==> config.mk <==
export PLATFORM = asap7
export DESIGN_NAME = pipeline_ctrl_flat
export DESIGN_NICKNAME = d
export VERILOG_FILES = /design/src/rtl/pipeline_ctrl_pkg.sv /design/src/rtl/pipeline_ctrl_if.sv /design/src/rtl/pipeline_ctrl_hazard_match.sv /design/src/rtl/pipeline_ctrl.sv /design/src/flat_wrapper.sv
export SDC_FILE = /design/constraint.sdc
export NUM_CORES = 1
export LEC_CHECK = 0
export BUFFER_PORTS_ARGS = -buffer_cell BUFx3_ASAP7_75t_R
export CORE_UTILIZATION = 46
export CORNER = WC
export DETAILED_ROUTE_END_ITERATION = 8
export PLACE_DENSITY = 0.73
export SETUP_SLACK_MARGIN = 50.0
export SYNTH_ARGS = -nofsm -noshare
export SYNTH_HDL_FRONTEND = slang
export SYNTH_SLANG_ARGS = --single-unit
==> constraint.sdc <==
# times in ps, capacitances in fF
create_clock -name clk -period 1430 [get_ports clk]
set_clock_uncertainty 20 [all_clocks]
set_input_delay 71.5 -clock clk [delete_from_list [all_inputs] [get_ports clk]]
set_output_delay 71.5 -clock clk [all_outputs]
set_load 0.5 [all_outputs]
==> src/rtl/pipeline_ctrl_pkg.sv <==
// Shared types and constants for the KLP32V2 pipeline hazard controller.
package klp32_ctrl_pkg;

  localparam int RA_W = 5;

  typedef enum logic [1:0] {
    RUN      = 2'd0,
    LU_STALL = 2'd1,
    MEM_WAIT = 2'd2,
    REDIRECT = 2'd3
  } ctrl_state_e;

  typedef enum logic [1:0] {
    FWD_NONE = 2'b00,
    FWD_EM   = 2'b01,
    FWD_MW   = 2'b10
  } fwd_sel_e;

endpackage

==> src/rtl/pipeline_ctrl_if.sv <==
// Pipeline-side view of the hazard controller: stage register fields in, bank controls out.
interface pipeline_ctrl_if #(
  parameter int CNT_W = 32
);
  import klp32_ctrl_pkg::*;

  logic [RA_W-1:0]  i_d_rs1, i_d_rs2, i_e_rs1, i_e_rs2, i_e_rd, i_m_rd, i_w_rd;
  logic             i_d_use_rs1, i_d_use_rs2, i_e_wr_en, i_e_is_load;
  logic             i_m_wr_en, i_w_wr_en, i_redirect, i_dmem_req, i_dmem_ready;
  logic             o_hold_pc, o_hold_fd, o_hold_de, o_hold_em;
  logic             o_bubble_de, o_bubble_mw;
  logic             o_flush_fd, o_flush_de, o_flush_em;
  logic [1:0]       o_fwd_a, o_fwd_b;
  logic             o_d_byp_1, o_d_byp_2;
  logic [1:0]       o_state;
  logic             o_mem_timeout;
  logic [CNT_W-1:0] o_stall_cnt, o_flush_cnt, o_lu_cnt;

  modport master (
    output i_d_rs1, i_d_rs2, i_e_rs1, i_e_rs2, i_e_rd, i_m_rd, i_w_rd,
           i_d_use_rs1, i_d_use_rs2, i_e_wr_en, i_e_is_load,
           i_m_wr_en, i_w_wr_en, i_redirect, i_dmem_req, i_dmem_ready,
    input  o_hold_pc, o_hold_fd, o_hold_de, o_hold_em, o_bubble_de, o_bubble_mw,
           o_flush_fd, o_flush_de, o_flush_em, o_fwd_a, o_fwd_b, o_d_byp_1, o_d_byp_2,
           o_state, o_mem_timeout, o_stall_cnt, o_flush_cnt, o_lu_cnt
  );

  modport slave (
    input  i_d_rs1, i_d_rs2, i_e_rs1, i_e_rs2, i_e_rd, i_m_rd, i_w_rd,
           i_d_use_rs1, i_d_use_rs2, i_e_wr_en, i_e_is_load,
           i_m_wr_en, i_w_wr_en, i_redirect, i_dmem_req, i_dmem_ready,
    output o_hold_pc, o_hold_fd, o_hold_de, o_hold_em, o_bubble_de, o_bubble_mw,
           o_flush_fd, o_flush_de, o_flush_em, o_fwd_a, o_fwd_b, o_d_byp_1, o_d_byp_2,
           o_state, o_mem_timeout, o_stall_cnt, o_flush_cnt, o_lu_cnt
  );

endinterface

==> src/rtl/pipeline_ctrl_hazard_match.sv <==
// Register dependency detector: a source depends on a writer only for a real, non-x0 write.
module hazard_match
  import klp32_ctrl_pkg::*;
(
  input  logic [RA_W-1:0] rd,
  input  logic            wr_en,
  input  logic [RA_W-1:0] rs,
  output logic            hit
);

  assign hit = wr_en && (rd == rs) && (rd != '0);

endmodule

==> src/rtl/pipeline_ctrl.sv <==
// Hazard and sequencing controller for the 5-stage KLP32V2 pipeline: bank controls,
// forwarding/bypass selects, control-state FSM, dmem watchdog and perf counters.
module pipeline_ctrl
  import klp32_ctrl_pkg::*;
#(
  parameter int CNT_W       = 32,
  parameter int MEM_TIMEOUT = 255
) (
  input  logic           clk,
  input  logic           reset,
  pipeline_ctrl_if.slave bus
);

  localparam int WD_W = $clog2(MEM_TIMEOUT + 1);
  localparam logic [WD_W-1:0] WD_MAX = WD_W'(MEM_TIMEOUT);

  logic m_a, w_a, m_b, w_b, w_d1, w_d2, e_d1, e_d2;
  logic lu, mw, act_mw, act_rd, act_lu;
  fwd_sel_e fwd_a, fwd_b;
  ctrl_state_e state_q, state_d;
  logic [WD_W-1:0] wd_q, wd_d;
  logic timeout_q;
  logic [CNT_W-1:0] stall_q, flush_q, lu_q;

  hazard_match u_m_a  (.rd(bus.i_m_rd), .wr_en(bus.i_m_wr_en), .rs(bus.i_e_rs1), .hit(m_a));
  hazard_match u_w_a  (.rd(bus.i_w_rd), .wr_en(bus.i_w_wr_en), .rs(bus.i_e_rs1), .hit(w_a));
  hazard_match u_m_b  (.rd(bus.i_m_rd), .wr_en(bus.i_m_wr_en), .rs(bus.i_e_rs2), .hit(m_b));
  hazard_match u_w_b  (.rd(bus.i_w_rd), .wr_en(bus.i_w_wr_en), .rs(bus.i_e_rs2), .hit(w_b));
  hazard_match u_w_d1 (.rd(bus.i_w_rd), .wr_en(bus.i_w_wr_en), .rs(bus.i_d_rs1), .hit(w_d1));
  hazard_match u_w_d2 (.rd(bus.i_w_rd), .wr_en(bus.i_w_wr_en), .rs(bus.i_d_rs2), .hit(w_d2));
  hazard_match u_e_d1 (.rd(bus.i_e_rd), .wr_en(bus.i_e_wr_en), .rs(bus.i_d_rs1), .hit(e_d1));
  hazard_match u_e_d2 (.rd(bus.i_e_rd), .wr_en(bus.i_e_wr_en), .rs(bus.i_d_rs2), .hit(e_d2));

  // Only one event acts per cycle: dmem wait beats redirect, redirect beats load-use.
  assign lu     = bus.i_e_is_load && ((bus.i_d_use_rs1 && e_d1) || (bus.i_d_use_rs2 && e_d2));
  assign mw     = bus.i_dmem_req && !bus.i_dmem_ready;
  assign act_mw = mw;
  assign act_rd = bus.i_redirect && !mw;
  assign act_lu = lu && !mw && !bus.i_redirect;

  always_comb begin
    fwd_a = FWD_NONE;
    fwd_b = FWD_NONE;
    if (m_a)      fwd_a = FWD_EM;
    else if (w_a) fwd_a = FWD_MW;
    if (m_b)      fwd_b = FWD_EM;
    else if (w_b) fwd_b = FWD_MW;
  end

  // Combinational controls are forced low while reset is held so the banks see idle at once.
  assign bus.o_hold_pc   = !reset && (act_mw || act_lu);
  assign bus.o_hold_fd   = !reset && (act_mw || act_lu);
  assign bus.o_hold_de   = !reset && act_mw;
  assign bus.o_hold_em   = !reset && act_mw;
  assign bus.o_bubble_de = !reset && act_lu;
  assign bus.o_bubble_mw = !reset && act_mw;
  assign bus.o_flush_fd  = !reset && act_rd;
  assign bus.o_flush_de  = !reset && act_rd;
  assign bus.o_flush_em  = !reset && act_rd;
  assign bus.o_fwd_a     = reset ? FWD_NONE : fwd_a;
  assign bus.o_fwd_b     = reset ? FWD_NONE : fwd_b;
  assign bus.o_d_byp_1   = !reset && bus.i_d_use_rs1 && w_d1;
  assign bus.o_d_byp_2   = !reset && bus.i_d_use_rs2 && w_d2;

  always_comb begin
    state_d = RUN;
    if (act_mw)      state_d = MEM_WAIT;
    else if (act_rd) state_d = REDIRECT;
    else if (act_lu) state_d = LU_STALL;
    wd_d = '0;
    if (act_mw) wd_d = (wd_q == WD_MAX) ? wd_q : wd_q + 1'b1;
  end

  // State, watchdog and saturating counters; the watchdog counts consecutive wait cycles.
  always_ff @(posedge clk or posedge reset) begin
    if (reset) begin
      state_q   <= RUN;
      wd_q      <= '0;
      timeout_q <= 1'b0;
      stall_q   <= '0;
      flush_q   <= '0;
      lu_q      <= '0;
    end else begin
      state_q <= state_d;
      wd_q    <= wd_d;
      if (act_mw && wd_d == WD_MAX) timeout_q <= 1'b1;
      if ((state_q == LU_STALL || state_q == MEM_WAIT) && stall_q != '1) stall_q <= stall_q + 1'b1;
      if (act_rd && flush_q != '1) flush_q <= flush_q + 1'b1;
      if (act_lu && lu_q != '1) lu_q <= lu_q + 1'b1;
    end
  end

  assign bus.o_state       = state_q;
  assign bus.o_mem_timeout = timeout_q;
  assign bus.o_stall_cnt   = stall_q;
  assign bus.o_flush_cnt   = flush_q;
  assign bus.o_lu_cnt      = lu_q;

  lu_after_stall_a : assert property (@(posedge clk) disable iff (reset)
    (state_q == LU_STALL) |-> !lu);

endmodule

==> src/flat_wrapper.sv <==
// flat-port wrapper written by rule: the top's interface ports become plain ports
module pipeline_ctrl_flat import klp32_ctrl_pkg::*;
#(
  parameter int CNT_W       = 32,
  parameter int MEM_TIMEOUT = 255
)
  (clk, reset, bus_i_d_rs1, bus_i_d_rs2, bus_i_e_rs1, bus_i_e_rs2, bus_i_e_rd, bus_i_m_rd, bus_i_w_rd, bus_i_d_use_rs1, bus_i_d_use_rs2, bus_i_e_wr_en, bus_i_e_is_load, bus_i_m_wr_en, bus_i_w_wr_en, bus_i_redirect, bus_i_dmem_req, bus_i_dmem_ready, bus_o_hold_pc, bus_o_hold_fd, bus_o_hold_de, bus_o_hold_em, bus_o_bubble_de, bus_o_bubble_mw, bus_o_flush_fd, bus_o_flush_de, bus_o_flush_em, bus_o_fwd_a, bus_o_fwd_b, bus_o_d_byp_1, bus_o_d_byp_2, bus_o_state, bus_o_mem_timeout, bus_o_stall_cnt, bus_o_flush_cnt, bus_o_lu_cnt);
  pipeline_ctrl_if #(.CNT_W(CNT_W)) bus_i ();
  input  logic clk;
  input  logic reset;
  input wire logic [$bits(bus_i.i_d_rs1)-1:0] bus_i_d_rs1;
  input wire logic [$bits(bus_i.i_d_rs2)-1:0] bus_i_d_rs2;
  input wire logic [$bits(bus_i.i_e_rs1)-1:0] bus_i_e_rs1;
  input wire logic [$bits(bus_i.i_e_rs2)-1:0] bus_i_e_rs2;
  input wire logic [$bits(bus_i.i_e_rd)-1:0] bus_i_e_rd;
  input wire logic [$bits(bus_i.i_m_rd)-1:0] bus_i_m_rd;
  input wire logic [$bits(bus_i.i_w_rd)-1:0] bus_i_w_rd;
  input wire logic [$bits(bus_i.i_d_use_rs1)-1:0] bus_i_d_use_rs1;
  input wire logic [$bits(bus_i.i_d_use_rs2)-1:0] bus_i_d_use_rs2;
  input wire logic [$bits(bus_i.i_e_wr_en)-1:0] bus_i_e_wr_en;
  input wire logic [$bits(bus_i.i_e_is_load)-1:0] bus_i_e_is_load;
  input wire logic [$bits(bus_i.i_m_wr_en)-1:0] bus_i_m_wr_en;
  input wire logic [$bits(bus_i.i_w_wr_en)-1:0] bus_i_w_wr_en;
  input wire logic [$bits(bus_i.i_redirect)-1:0] bus_i_redirect;
  input wire logic [$bits(bus_i.i_dmem_req)-1:0] bus_i_dmem_req;
  input wire logic [$bits(bus_i.i_dmem_ready)-1:0] bus_i_dmem_ready;
  output wire logic [$bits(bus_i.o_hold_pc)-1:0] bus_o_hold_pc;
  output wire logic [$bits(bus_i.o_hold_fd)-1:0] bus_o_hold_fd;
  output wire logic [$bits(bus_i.o_hold_de)-1:0] bus_o_hold_de;
  output wire logic [$bits(bus_i.o_hold_em)-1:0] bus_o_hold_em;
  output wire logic [$bits(bus_i.o_bubble_de)-1:0] bus_o_bubble_de;
  output wire logic [$bits(bus_i.o_bubble_mw)-1:0] bus_o_bubble_mw;
  output wire logic [$bits(bus_i.o_flush_fd)-1:0] bus_o_flush_fd;
  output wire logic [$bits(bus_i.o_flush_de)-1:0] bus_o_flush_de;
  output wire logic [$bits(bus_i.o_flush_em)-1:0] bus_o_flush_em;
  output wire logic [$bits(bus_i.o_fwd_a)-1:0] bus_o_fwd_a;
  output wire logic [$bits(bus_i.o_fwd_b)-1:0] bus_o_fwd_b;
  output wire logic [$bits(bus_i.o_d_byp_1)-1:0] bus_o_d_byp_1;
  output wire logic [$bits(bus_i.o_d_byp_2)-1:0] bus_o_d_byp_2;
  output wire logic [$bits(bus_i.o_state)-1:0] bus_o_state;
  output wire logic [$bits(bus_i.o_mem_timeout)-1:0] bus_o_mem_timeout;
  output wire logic [$bits(bus_i.o_stall_cnt)-1:0] bus_o_stall_cnt;
  output wire logic [$bits(bus_i.o_flush_cnt)-1:0] bus_o_flush_cnt;
  output wire logic [$bits(bus_i.o_lu_cnt)-1:0] bus_o_lu_cnt;
  assign bus_i.i_d_rs1 = bus_i_d_rs1;
  assign bus_i.i_d_rs2 = bus_i_d_rs2;
  assign bus_i.i_e_rs1 = bus_i_e_rs1;
  assign bus_i.i_e_rs2 = bus_i_e_rs2;
  assign bus_i.i_e_rd = bus_i_e_rd;
  assign bus_i.i_m_rd = bus_i_m_rd;
  assign bus_i.i_w_rd = bus_i_w_rd;
  assign bus_i.i_d_use_rs1 = bus_i_d_use_rs1;
  assign bus_i.i_d_use_rs2 = bus_i_d_use_rs2;
  assign bus_i.i_e_wr_en = bus_i_e_wr_en;
  assign bus_i.i_e_is_load = bus_i_e_is_load;
  assign bus_i.i_m_wr_en = bus_i_m_wr_en;
  assign bus_i.i_w_wr_en = bus_i_w_wr_en;
  assign bus_i.i_redirect = bus_i_redirect;
  assign bus_i.i_dmem_req = bus_i_dmem_req;
  assign bus_i.i_dmem_ready = bus_i_dmem_ready;
  assign bus_o_hold_pc = bus_i.o_hold_pc;
  assign bus_o_hold_fd = bus_i.o_hold_fd;
  assign bus_o_hold_de = bus_i.o_hold_de;
  assign bus_o_hold_em = bus_i.o_hold_em;
  assign bus_o_bubble_de = bus_i.o_bubble_de;
  assign bus_o_bubble_mw = bus_i.o_bubble_mw;
  assign bus_o_flush_fd = bus_i.o_flush_fd;
  assign bus_o_flush_de = bus_i.o_flush_de;
  assign bus_o_flush_em = bus_i.o_flush_em;
  assign bus_o_fwd_a = bus_i.o_fwd_a;
  assign bus_o_fwd_b = bus_i.o_fwd_b;
  assign bus_o_d_byp_1 = bus_i.o_d_byp_1;
  assign bus_o_d_byp_2 = bus_i.o_d_byp_2;
  assign bus_o_state = bus_i.o_state;
  assign bus_o_mem_timeout = bus_i.o_mem_timeout;
  assign bus_o_stall_cnt = bus_i.o_stall_cnt;
  assign bus_o_flush_cnt = bus_i.o_flush_cnt;
  assign bus_o_lu_cnt = bus_i.o_lu_cnt;
  pipeline_ctrl #(.CNT_W(CNT_W), .MEM_TIMEOUT(MEM_TIMEOUT)) u_core (.clk(clk), .reset(reset), .bus(bus_i));
endmodule
-- Word level (Yosys, flattened, before mapping)
Cells that the tools add are included.
- register bits after elaboration: 107
- input port bits: 46
- output and inout port bits: 114
- word-level logic and storage cells: 81
- $add $sub $neg: 4
- equality and inequality tests: 15
- muxes and demuxes: 11
- reduce and logical (&&, ||, !) cells: 45
- operators by type and width (kind ; count):
    adder 32 x 1 -> 32 bit, second input constant ; 3
    != test 32 bit, second input constant ; 3
    equality test 5 bit ; 8
    logical AND 1 bit ; 35
    equality test 8 bit, second input constant ; 2
    two-way mux 2 bit ; 8
    two-way mux 8 bit ; 2
    nonzero test 5 bit ; 3
    adder 8 x 1 -> 8 bit, second input constant ; 1
    logical NOT 1 bit ; 4
    logical OR 1 bit ; 3
    equality test 2 x 1 -> 1 bit, second input constant ; 1
    equality test 2 bit, second input constant ; 1
    two-way mux 1 bit ; 1

-- Depth between registers and ports, before layout
Gate-level depths: netlist of the first run.
- word-level depth: 11
- depth in mapped cells: 7
- mapped depth without buffers: 6

-- Modules after synthesis
From an unflattened synthesis of the first run, not the netlist that was laid out.
- cell total of the unflattened synthesis: 644
- area total of the unflattened synthesis: 96.301 um^2
- modules (own cells, without submodules) (module ; times used ; cells an instance ; area an instance (um^2) ; seq. area each (um^2)):
    pipeline_ctrl ; 1 ; 564 ; 84.404 ; 40.562
    hazard_match ; 8 ; 10 ; 1.487 ; 0.000

-- Least setup slack after synthesis of the first run
Ideal clock, no wire load.
- kind: input -> output
- start point: input port reset
- end point: output port bus_o_fwd_a[1]
- arrival time: 852.1 ps
- required time: 1338.5 ps
- path slack: 486.4 ps
- cell stages on the path: 4
- buffers on the path: 0
- cell sequence: INVx1 -> AND3x1 -> AND4x1 -> AND4x1
- word-level cells in the longest chain between the ends: 1
- ends and longest elaborated chain (item ; line ; RTL):
    start, declared ; flat_wrapper.sv:10 ; input logic reset;
    two-way mux 2 bit ; pipeline_ctrl.sv:60 ; assign bus.o_fwd_a = reset ? FWD_NONE : fwd_a;
    end, declared ; flat_wrapper.sv:36 ; output wire logic [$bits(bus_i.o_fwd_a)-1:0] bus_o_fwd_a;
Every way passes these cells.

-- Worst setup path after layout of the first run
- start point: register u_core.stall_q[1] (netlist: u_core.bus.o_stall_cnt[1])
- end point: register u_core.stall_q[28] (netlist: u_core.bus.o_stall_cnt[28])
- word-level cells in the longest chain between the ends: 2
- ends and longest elaborated chain (item ; line ; RTL):
    start, declared ; pipeline_ctrl.sv:23 ; logic [CNT_W-1:0] stall_q, flush_q, lu_q;
    start signal, assigned ; pipeline_ctrl.sv:87 ; if ((state_q == LU_STALL || state_q == MEM_WAIT) && stall_q != '1) stall_q <= stall_q + 1'b1;
    branches (longest 2 deep; another with adder 32 x 1 -> 32 bit) ; n/a ;
Parallel ways; which one is timed is not known.
A chain may end at the register's enable or synchronous reset.

==> metrics.md, run 1 <==
| Metric | Value |
|---|---|
| Post-synthesis compound-gate area fraction | 3.21% |
| Sequential cell area fraction in the yosys report | 45.3% |
| Clock insertion delay at the later pin of the skew report | 102 ps |
| Most frequent cell after synthesis | XNOR2x2 |
| FP Rows | 51 |
| Vias in the first global route | 5900 |
| Vias | 6136 |
| Synth Warn # | 1 |
| Max_cap viols | 0 |
| Initial DRC Count | 134 |
| Largest net degree at the start of global routing | 59 |
| RSZ-0062 raised after global routing | false |
| Main combinational cell family by area after synthesis | XOR/XNOR gates |
| CTS tree | built |
| Clk pin slew, worst setup/hold paths | 49 ps |
| Type of origin of the critical path | flip-flop |
| Die Area | 254 um^2 |
| Max Clk Rate | 1.63 GHz |
| Worst EP required | 1480 ps |
| Ys async rst share | 100% |
| Via density | 6.36 |
| Layout area overhead | 25.7% |
| Die Span Y | 15.9 um |
| Final setup vio count | 0 |
| Static leakage | 1250 nW |
| Distinct cells, synth | 25 |
| Cts bufs inserted | 9 |
| TritonCTS Sinks | 107 |
| Worst Hold Class | primary input to asynchronous set/reset pin |
| Critical path fanouts, max | 6 |
| R2R setup slack | 816 ps |
| Setup TNS | 0 ps |
| Leading cell types by count after synthesis | XNOR2x2 (113), INVx1 (109), DFFASRHQNx1 (107) |
| Tcrit/Tclk final | 43.0% |
| Diode count | 0 |
| First-pass GRT wire length | 2780 um |
| Reg-to-Reg Start | u_core.bus.o_stall_cnt[1]$_DFFE_PP0P_ |
| Critical setup path kind | flip-flop to flip-flop |
| Cell Area, Synth | 89.5 um^2 |
| Gate Count Post-Synth | 588 |
| Remaining antenna violation count | 0 |
| Share of layout cells above drive strength 1 | 40.1% |
| Final Slew Violations | 0 |
| GRT overflow | 0 |
| FF-to-FF End | u_core.bus.o_stall_cnt[28]$_DFFE_PP0P_ |
| Worst slew pin tran | 248 ps |
| VDD IR max | 0.386 mV |
| Pwr Density | 1210 nW/um^2 |
| Drt wl/cell | 1.76 um |
| CTS root buf | BUFx4 |
| Prevailing post-synth register cell | DFFASRHQNx1 |
| Final min period | 614 ps |
| I/O pin count | 160 |
| Slew headroom | 22.6% |
| Core Util, Final | 58.9% |
| R2r worst-path depth | 6 |
| Initial Utilization | 46.8% |
| Port-buffer cells | 159 |
| Dominant cell type by area after synthesis | DFFASRHQNx1 |
| XOR/XNOR share of the synthesized area | 23.0% |
| DP Area | 110 um^2 |
| H-tree Lvls | 3 |
| Routability cong. | 0.568 |
| CTS max path bufs | 2 |
| Status | finished clean |
| Drt drc | 0 |
| Core ar. | 191 um^2 |
| Post-DP HPWL | 1350 um |
| Post-Syn Area per Cell | 0.152 um^2 |
| Worst Setup End Kind | flip-flop |
| Yosys reg bits | 107 |
| NumNets Final | 904 |
| Hold Fails Final Rpt | 0 |
| Critical Path AT | 665 ps |
| GR Util All Layers | 8.43% |
| Die W | 15.9 um |
| Simple-Gate Fraction of Synth Area | 21.8% |
| Synth top area share | 45.3% |
| Largest cells by area after synthesis | DFFASRHQNx1 (45%), XNOR2x2 (20%), OR3x1 (5.6%) |
| Final instance area | 112 um^2 |
| Adder-cell area share of the yosys netlist | 0% |
| Final WL | 1700 um |
| Drt first pass iters | 2 |
| Postcts setup bufs | 0 |
[timing repair]
| item | in CTS | in global routing |
|---|---|---|
| endpoints found under the setup margin | 0 | 0 |
| endpoints found under the hold margin | 25 | 0 |
| hold buffers | 7 | 0 |
| resized for setup | 0 | 0 |
[routing by layer]
metal  global-route usage, %  routed length [um]
M2                      18.8                 629
M3                      15.6                 777
M4                      4.92                 228
M5                      2.52                  67
M6                         0                   0
M7                         0                   0
[metrics by stage]
step           setup slack [ps]  hold WS (ps)  cells  power (W)
2_1_floorplan               486          57.6    694  0.0000863
3_3_place_gp                828          60.6    942   0.000101
3_5_place_dp                823          61.7    942   0.000101
4_1_cts                     818          17.3    965   0.000138
5_1_grt                     803          19.5    965   0.000142
6_report                    816          19.2    965   0.000136
[power breakdown]
group,switching [W],leakage (nW),internal (W)
logic,0.0000156,1000,0.0000231
registers,0.00000556,221,0.0000542
clock network,0.0000250,27.8,0.0000118
total,0.0000461,1250,0.0000891
[logic make-up (layout without fill, tap and decap cells)]
family	count (synthesis)	in the layout
AO/OA/AOI/OAI	27	27
XOR/XNOR	128	128
buffers and inverters	124	293
flip-flops	107	107
other	1	107
AND/OR/NAND/NOR	201	201
[flip-flops by register name, summed over array words and instances (netlist names)]
register and count:
u_core.bus.o_flush_cnt 32, u_core.bus.o_lu_cnt 32, u_core.bus.o_stall_cnt 32, u_core.wd_q 8
u_core.bus.o_state 2, u_core.bus.o_mem_timeout 1
[area by class of cell]
type | instances | area [um^2]
fillers | 1019 | 78.6
multi-input cells | 356 | 43.0
clock inverters | 7 | 0.962
clock buffers | 9 | 0.919
tie cells | 107 | 4.68
inverters | 109 | 4.81
repair buffers | 168 | 14.6
flip-flops and latches | 107 | 40.6
well taps | 102 | 2.97
[worst max-delay path: stages, from the launching register on]
cell	delay (ps)
DFFASRHQNx1	122
OR5x1	106
OR5x1	95
OR2x2	55
OR4x1	81
OR5x1	86
XNOR2x1	21
[worst max-delay path by stage]
stage                                                     start                                      to  slack (ps)  cells after the start
after detailed placement  u_core.bus.o_stall_cnt[1]$_DFFE_PP0P_  u_core.bus.o_stall_cnt[24]$_DFFE_PP0P_         823                      6
after global placement    u_core.bus.o_stall_cnt[1]$_DFFE_PP0P_  u_core.bus.o_stall_cnt[28]$_DFFE_PP0P_         828                      6
after global routing      u_core.bus.o_stall_cnt[1]$_DFFE_PP0P_  u_core.bus.o_stall_cnt[28]$_DFFE_PP0P_         803                      6
after floorplan                                           reset                          bus_o_fwd_a[1]         486                      4
final                     u_core.bus.o_stall_cnt[1]$_DFFE_PP0P_  u_core.bus.o_stall_cnt[28]$_DFFE_PP0P_         816                      6
after CTS                 u_core.bus.o_stall_cnt[1]$_DFFE_PP0P_  u_core.bus.o_stall_cnt[28]$_DFFE_PP0P_         818                      6
[cells in the final DEF, fill, tap and decap left out, drive strengths merged, types with 11 or more instances in the layout]
cell / netlist / routed
BUF: 15 / 177
NOR2: 20 / 20
OR5: 32 / 32
OR4: 38 / 38
TIEHI: 1 / 107
XNOR2: 116 / 116
INV: 109 / 115
OR3: 57 / 57
XOR2: 12 / 12
AND2: 11 / 11
DFFASRHQN: 107 / 107
OR2: 16 / 16
No activity file was read; power rests on OpenSTA's default activity.
==> run 2: changes to the inputs <==
- PLACE_DENSITY: 0.73 -> 0.75
- clock period: 1430 -> 510 ps (I/O delays scaled with it)
==> run 2 against run 1 <==
Against the previous run:
- the flow now finishes with violations (negative setup slack)
- clock power increased to 2.8 times the previous value
- worst hold slack worse by 9.8 ps
- register-to-register slack lost 830 ps
- via count rose by 10%
- sequential cell count is the same
- core utilization grew 6.0 points
- largest power group unchanged
- first-iteration DRC count is 46% lower
- sequential share of layout area decreased by 3.4 points
==> metrics.md, run 2 (synthesized netlist as in run 1, its figures left out) <==
| Metric | Value |
|---|---|
| Routed length on M2 | 671 um |
| H-tree Lvls | 3 |
| Vias in the first global route | 6579 |
| Failing checks | negative setup slack |
| Net Sw Power | 0.000137 W |
| Final setup vio count | 9 |
| FP Rows | 51 |
| Max incr delay on CP | 99 ps |
| TritonCTS Sinks | 107 |
| Cells after DPL | 1029 |
| Tcrit/Tclk final | 103% |
| VDD IR max | 1.62 mV |
| Slew headroom | 26.3% |
| CTS max path bufs | 2 |
| Clock insertion delay at the later pin of the skew report | 99 ps |
| First-pass GRT wire length | 3020 um |
| Sequential power share | 39.5% |
| Worst Setup End Kind | flip-flop |
| Worst Hold End | u_core.bus.o_state[1]$_DFF_PP0_ |
| Commonest non-fill, non-tap cells in the layout | BUFx3 (182), XNOR2x2 (113), BUFx2 (113) |
| Status | complete, but fails checks |
| Internal cell power | 0.000268 W |
| Hold Fails Final Rpt | 0 |
| Worst Hold Class | primary input to flip-flop |
| Worst slew pin tran | 236 ps |
| Static leakage | 1500 nW |
| Routability cong. | 0.562 |
| Drt first pass iters | 4 |
| Diode count | 0 |
| Non-filler cells, final | 1101 |
| Via density | 6.15 |
| Cts bufs inserted | 9 |
| Pre-CTS WS | -15.6 ps |
| Filler cells | 952 |
| Initial DRC Count | 73 |
| Final min period | 525 ps |
| Max_cap viols | 0 |
| Pwr Total | 0.000407 W |
| I/O pin count | 160 |
| Layout area overhead | 38.6% |
| Reg-to-Reg Start | u_core.bus.o_stall_cnt[4]$_DFFE_PP0P_ |
| Final Slew Violations | 0 |
| Slowest-stage cell, CP | DFFASRHQNx1 |
| Drt drc | 0 |
| M3 routed WL | 903 um |
| Critical Path AT | 576 ps |
| Critical setup path kind | flip-flop to flip-flop |
| Drt wl/cell | 1.68 um |
| Initial Utilization | 46.8% |
| M4 wire length | 217 um |
| Final WL | 1850 um |
| Die Area | 254 um^2 |
| Combinational share of power | 35.3% |
| Remaining antenna violation count | 0 |
| Post-DP HPWL | 1460 um |
| Worst EP required | 562 ps |
| Pwr Density | 3280 nW/um^2 |
| Type of origin of the critical path | flip-flop |
| NumNets Final | 1040 |
| Port-buffer cells | 159 |
| GR Util All Layers | 9.05% |
| Post-route worst setup slack | -14.5 ps |
| R2r worst-path depth | 7 |
| FF-to-FF End | u_core.bus.o_stall_cnt[16]$_DFFE_PP0P_ |
| CTS tree | built |
| GRT overflow | 0 |
| Cell chain of the critical path | OR5x1, OR5x1, OR2x2, BUFx3, OR3x1, OR3x1, XNOR2x2 |
| RSZ-0062 raised after global routing | true |
| Hold wc startpoint | bus_i_redirect |
| Critical path fanouts, max | 4 |
| Hold path depth | 5 |
| Die W | 15.9 um |
| CTS root buf | BUFx4 |
| R2R setup slack | -15 ps |
| Vias | 6776 |
| Clk pin slew, worst setup/hold paths | 48 ps |
| Net Sw Frac | 33.7% |
| Most common cell after layout, fill and taps aside | BUFx3 |
| Largest net degree at the start of global routing | 52 |
| Die Span Y | 15.9 um |
| Core ar. | 191 um^2 |
| Clock Power Share | 25.2% |
| Max Clk Rate | 1.91 GHz |
| Share of layout cells above drive strength 1 | 48.9% |
run 2: cell count changes in the layout (fill, tap and decap cells not counted), moves of 3 or more:
cell / change
BUFx2: +105
BUFx3: +22
BUFx6f: +8
INVx6: -3
run 2: repair_timing:
action / 4_1_cts / 5_1_grt
pin swaps: 69 / 37
gates resized for setup: 27 / 6
endpoints found under the setup margin: 89 / 95
hold buffers: 12 / 0
endpoints found under the hold margin: 37 / 0
setup buffers: 27 / 15
gates cloned: 2 / 0
run 2: routing by layer:
metal	share of wire, %	global-route usage [%]
M7	0	0
M6	0	0
M5	3.2	1.98
M4	12	4.09
M3	49	18.3
M2	36	20.0
run 2: stage by stage:
step	TNS [ps]	hold WS (ps)	cell area [um^2]	util (%)
finish	-67.3	9.39	124	64.9
global route	-233	3.07	124	64.9
global placement	-29.4	44.6	117	61.1
detailed placement	-46.9	44.4	117	61.1
CTS	-86.4	5.17	123	64.1
floorplan	-875	12.1	94.4	-
run 2: worst max-delay path: cells and delay by family, from the launching register on:
| kind | cells | cell delay [ps] |
|---|---|---|
| XOR/XNOR | 1 | 44 |
| AND/OR/NAND/NOR | 5 | 303 |
| flip-flops | 1 | 99 |
| buffers and inverters | 1 | 34 |
run 2: cell type report:
| cell class | count | area, um^2 | share of cell area (%) |
|---|---|---|---|
| Clock buffer | 9 | 0.919 | 0.741 |
| Clock inverter | 7 | 0.948 | 0.764 |
| Tap cell | 102 | 2.97 | 2.40 |
| Tie cell | 107 | 4.68 | 3.77 |
| Inverter | 109 | 4.81 | 3.88 |
| Sequential cell | 107 | 40.6 | 32.7 |
| Multi-Input combinational cell | 357 | 43.8 | 35.3 |
| Timing Repair Buffer | 303 | 25.3 | 20.4 |
run 2: how the worst max path moves through the flow:
stage                                                startpoint                                endpoint
after floorplan           u_core.bus.o_stall_cnt[1]$_DFFE_PP0P_  u_core.bus.o_stall_cnt[28]$_DFFE_PP0P_
after global placement    u_core.bus.o_stall_cnt[4]$_DFFE_PP0P_  u_core.bus.o_stall_cnt[28]$_DFFE_PP0P_
after detailed placement  u_core.bus.o_stall_cnt[4]$_DFFE_PP0P_  u_core.bus.o_stall_cnt[28]$_DFFE_PP0P_
after CTS                 u_core.bus.o_stall_cnt[3]$_DFFE_PP0P_  u_core.bus.o_stall_cnt[16]$_DFFE_PP0P_
after global routing      u_core.bus.o_stall_cnt[4]$_DFFE_PP0P_  u_core.bus.o_stall_cnt[16]$_DFFE_PP0P_
final                     u_core.bus.o_stall_cnt[4]$_DFFE_PP0P_  u_core.bus.o_stall_cnt[16]$_DFFE_PP0P_
run 2: power by group through the flow:
stage                     clock [W]  sequential, W  combinational (W)
after floorplan                   0       0.000171          0.0000706
after global placement            0       0.000165           0.000134
after detailed placement          0       0.000165           0.000134
after CTS                  0.000104       0.000161           0.000141
after global routing       0.000110       0.000162           0.000151
final                      0.000102       0.000161           0.000144
==> run 3: changes to the inputs <==
- clock period: 510 -> 470 ps (I/O delays scaled with it)
==> run 3 against run 2 <==
Against the previous run:
- the flow still finishes with violations (negative setup slack)
- count of clock-buffer cells in the layout increased by 1
- sequential cell count unchanged
- largest cell class unchanged
- largest power group unchanged
- setup slack got worse by 47 ps
- sequential share of layout area decreased by 0.78 points
==> metrics.md, run 3 (synthesized netlist as in run 1, its figures left out) <==
| Metric | Value |
|---|---|
| Slowest-stage cell, CP | DFFASRHQNx1 |
| Max Clk Rate | 1.88 GHz |
| Via density | 6.06 |
| Commonest non-fill, non-tap cells in the layout | BUFx3 (187), BUFx2 (134), XNOR2x2 (113) |
| Non-filler cells, final | 1133 |
| Drt first pass iters | 3 |
| VDD IR max | 1.92 mV |
| Gr busiest metal | M2 |
| Status | complete, but fails checks |
| Final setup vio count | 62 |
| Vias | 6861 |
| RSZ-0062 raised after global routing | true |
| FP Rows | 51 |
| Core ar. | 191 um^2 |
| Initial Utilization | 46.8% |
| Combinational share of power | 34.9% |
| Worst Hold Class | primary input to flip-flop |
| Remaining antenna violation count | 0 |
| CTS max path bufs | 2 |
| M4 wire length | 235 um |
| Internal cell power | 0.000299 W |
| Drt wl/cell | 1.68 um |
| Clk pin slew, worst setup/hold paths | 49 ps |
| Max_cap viols | 0 |
| GR Util M4 | 4.21% |
| Max incr delay on CP | 103 ps |
| Top Family by Delay on Critical Path | simple AND/OR/NAND/NOR gates |
| CTS tree | built |
| Die Area | 254 um^2 |
| Hold wc startpoint | bus_i_dmem_ready |
| TritonCTS Sinks | 107 |
| Critical path fanouts, max | 4 |
| Static leakage | 1570 nW |
| Clock insertion delay at the later pin of the skew report | 101 ps |
| GR Layer Usage M3 | 19.6% |
| NumNets Final | 1072 |
| Port-buffer cells | 159 |
| Post-DP HPWL | 1500 um |
| Diode count | 0 |
| R2r worst-path depth | 7 |
| Critical Path AT | 584 ps |
| Final min period | 532 ps |
| Cells after DPL | 1065 |
| Sequential power share | 38.6% |
| Die W | 15.9 um |
| Routability cong. | 0.564 |
| I/O pin count | 160 |
| GRT overflow | 0 |
| GR Util All Layers | 9.37% |
| M3 routed WL | 953 um |
| Most common cell after layout, fill and taps aside | BUFx3 |
| Net Sw Frac | 33.3% |
| Clock Power Share | 26.5% |
| Worst EP required | 522 ps |
| Hold Fails Final Rpt | 0 |
| Share of layout cells above drive strength 1 | 50.5% |
| Worst Setup End Kind | flip-flop |
| Initial DRC Count | 112 |
| Final WL | 1900 um |
| Vias in the first global route | 6722 |
| H-tree Lvls | 3 |
| Hold path depth | 4 |
| Routed length on M2 | 648 um |
| Worst Hold End | u_core.bus.o_state[0]$_DFF_PP0_ |
| Worst slew pin tran | 257 ps |
| Reg-to-Reg Start | u_core.bus.o_stall_cnt[4]$_DFFE_PP0P_ |
| Drt drc | 0 |
| Die Span Y | 15.9 um |
| Failing checks | negative setup slack |
| FF-to-FF End | u_core.bus.o_stall_cnt[16]$_DFFE_PP0P_ |
| Pwr Density | 3550 nW/um^2 |
| Cell chain of the critical path | OR5x1, OR5x1, OR2x2, BUFx6f, OR3x1, OR3x1, XNOR2x2 |
| Tcrit/Tclk final | 113% |
| Slew headroom | 19.6% |
| Pre-CTS WS | -61.7 ps |
| R2R setup slack | -62 ps |
| Type of origin of the critical path | flip-flop |
| Hold WS | 9.14 ps |
| Post-route worst setup slack | -61.6 ps |
| Net Sw Power | 0.000150 W |
| Final Slew Violations | 0 |
| Layout area overhead | 42.0% |
| M2 Usage GRT | 19.9% |
| Worst Path Buf+Inv | 1 |
| CTS root buf | BUFx4 |
| First-pass GRT wire length | 3080 um |
| Cts bufs inserted | 9 |
| Largest net degree at the start of global routing | 51 |
| Critical setup path kind | flip-flop to flip-flop |
## run 3: power by group through the flow
stage | Sequential [W] | Clock [W] | Combinational, W
finish | 0.000174 | 0.000120 | 0.000157
CTS | 0.000174 | 0.000121 | 0.000155
floorplan | 0.000185 | 0 | 0.0000766
global placement | 0.000179 | 0 | 0.000147
detailed placement | 0.000179 | 0 | 0.000148
global route | 0.000175 | 0.000128 | 0.000166
## run 3: repair_timing
action	CTS	global route
hold endpoints to repair	25	1
setup endpoints to repair	97	98
setup buffers	18	16
cloned	4	0
pin swaps	72	43
resized for setup	42	8
hold buffers	13	1
## run 3: worst min-delay path: stages
cell	delay (ps)
BUFx2	24
BUFx3	25
OA211x2	52
AO21x1	33
## run 3: per-layer routing
layer / vias up / part of all wire [%]
M7: - / 0
M6: 0 / 0
M2: 3712 / 34
M4: 72 / 12
M5: 0 / 3.2
M1: 2698 / -
M3: 379 / 50
## run 3: worst max path at each step
| stage | start | to | slack [ps] | depth (start not counted) |
|---|---|---|---|---|
| 2_1_floorplan | u_core.bus.o_stall_cnt[1]$_DFFE_PP0P_ | u_core.bus.o_stall_cnt[28]$_DFFE_PP0P_ | -112 | 7 |
| 5_1_grt | u_core.bus.o_stall_cnt[4]$_DFFE_PP0P_ | u_core.bus.o_stall_cnt[16]$_DFFE_PP0P_ | -74 | 7 |
| 6_report | u_core.bus.o_stall_cnt[4]$_DFFE_PP0P_ | u_core.bus.o_stall_cnt[16]$_DFFE_PP0P_ | -62 | 7 |
| 4_1_cts | u_core.bus.o_stall_cnt[3]$_DFFE_PP0P_ | u_core.bus.o_stall_cnt[16]$_DFFE_PP0P_ | -63 | 7 |
| 3_3_place_gp | u_core.bus.o_stall_cnt[3]$_DFFE_PP0P_ | u_core.bus.o_stall_cnt[28]$_DFFE_PP0P_ | -55 | 6 |
| 3_5_place_dp | u_core.bus.o_stall_cnt[4]$_DFFE_PP0P_ | u_core.bus.o_stall_cnt[28]$_DFFE_PP0P_ | -62 | 6 |
## run 3: cell type report
class | count | area, um^2
clock buffer | 10 | 1.12
tie | 107 | 4.68
fill | 961 | 64.1
sequential | 107 | 40.6
tap | 102 | 2.97
clock inverter | 6 | 0.889
inverter | 109 | 4.81
multi-input combinational | 357 | 43.8
timing repair buffer | 335 | 28.2
## run 3: per-stage QoR
stage	area [um^2]	TNS [ps]	power, W	util, %
floorplan	94.4	-3218	0.000262	-
global placement	119	-1358	0.000326	62.5
finish	127	-1864	0.000451	66.5
global route	127	-2745	0.000469	66.5
detailed placement	119	-1673	0.000328	62.5
CTS	125	-1794	0.000450	65.6
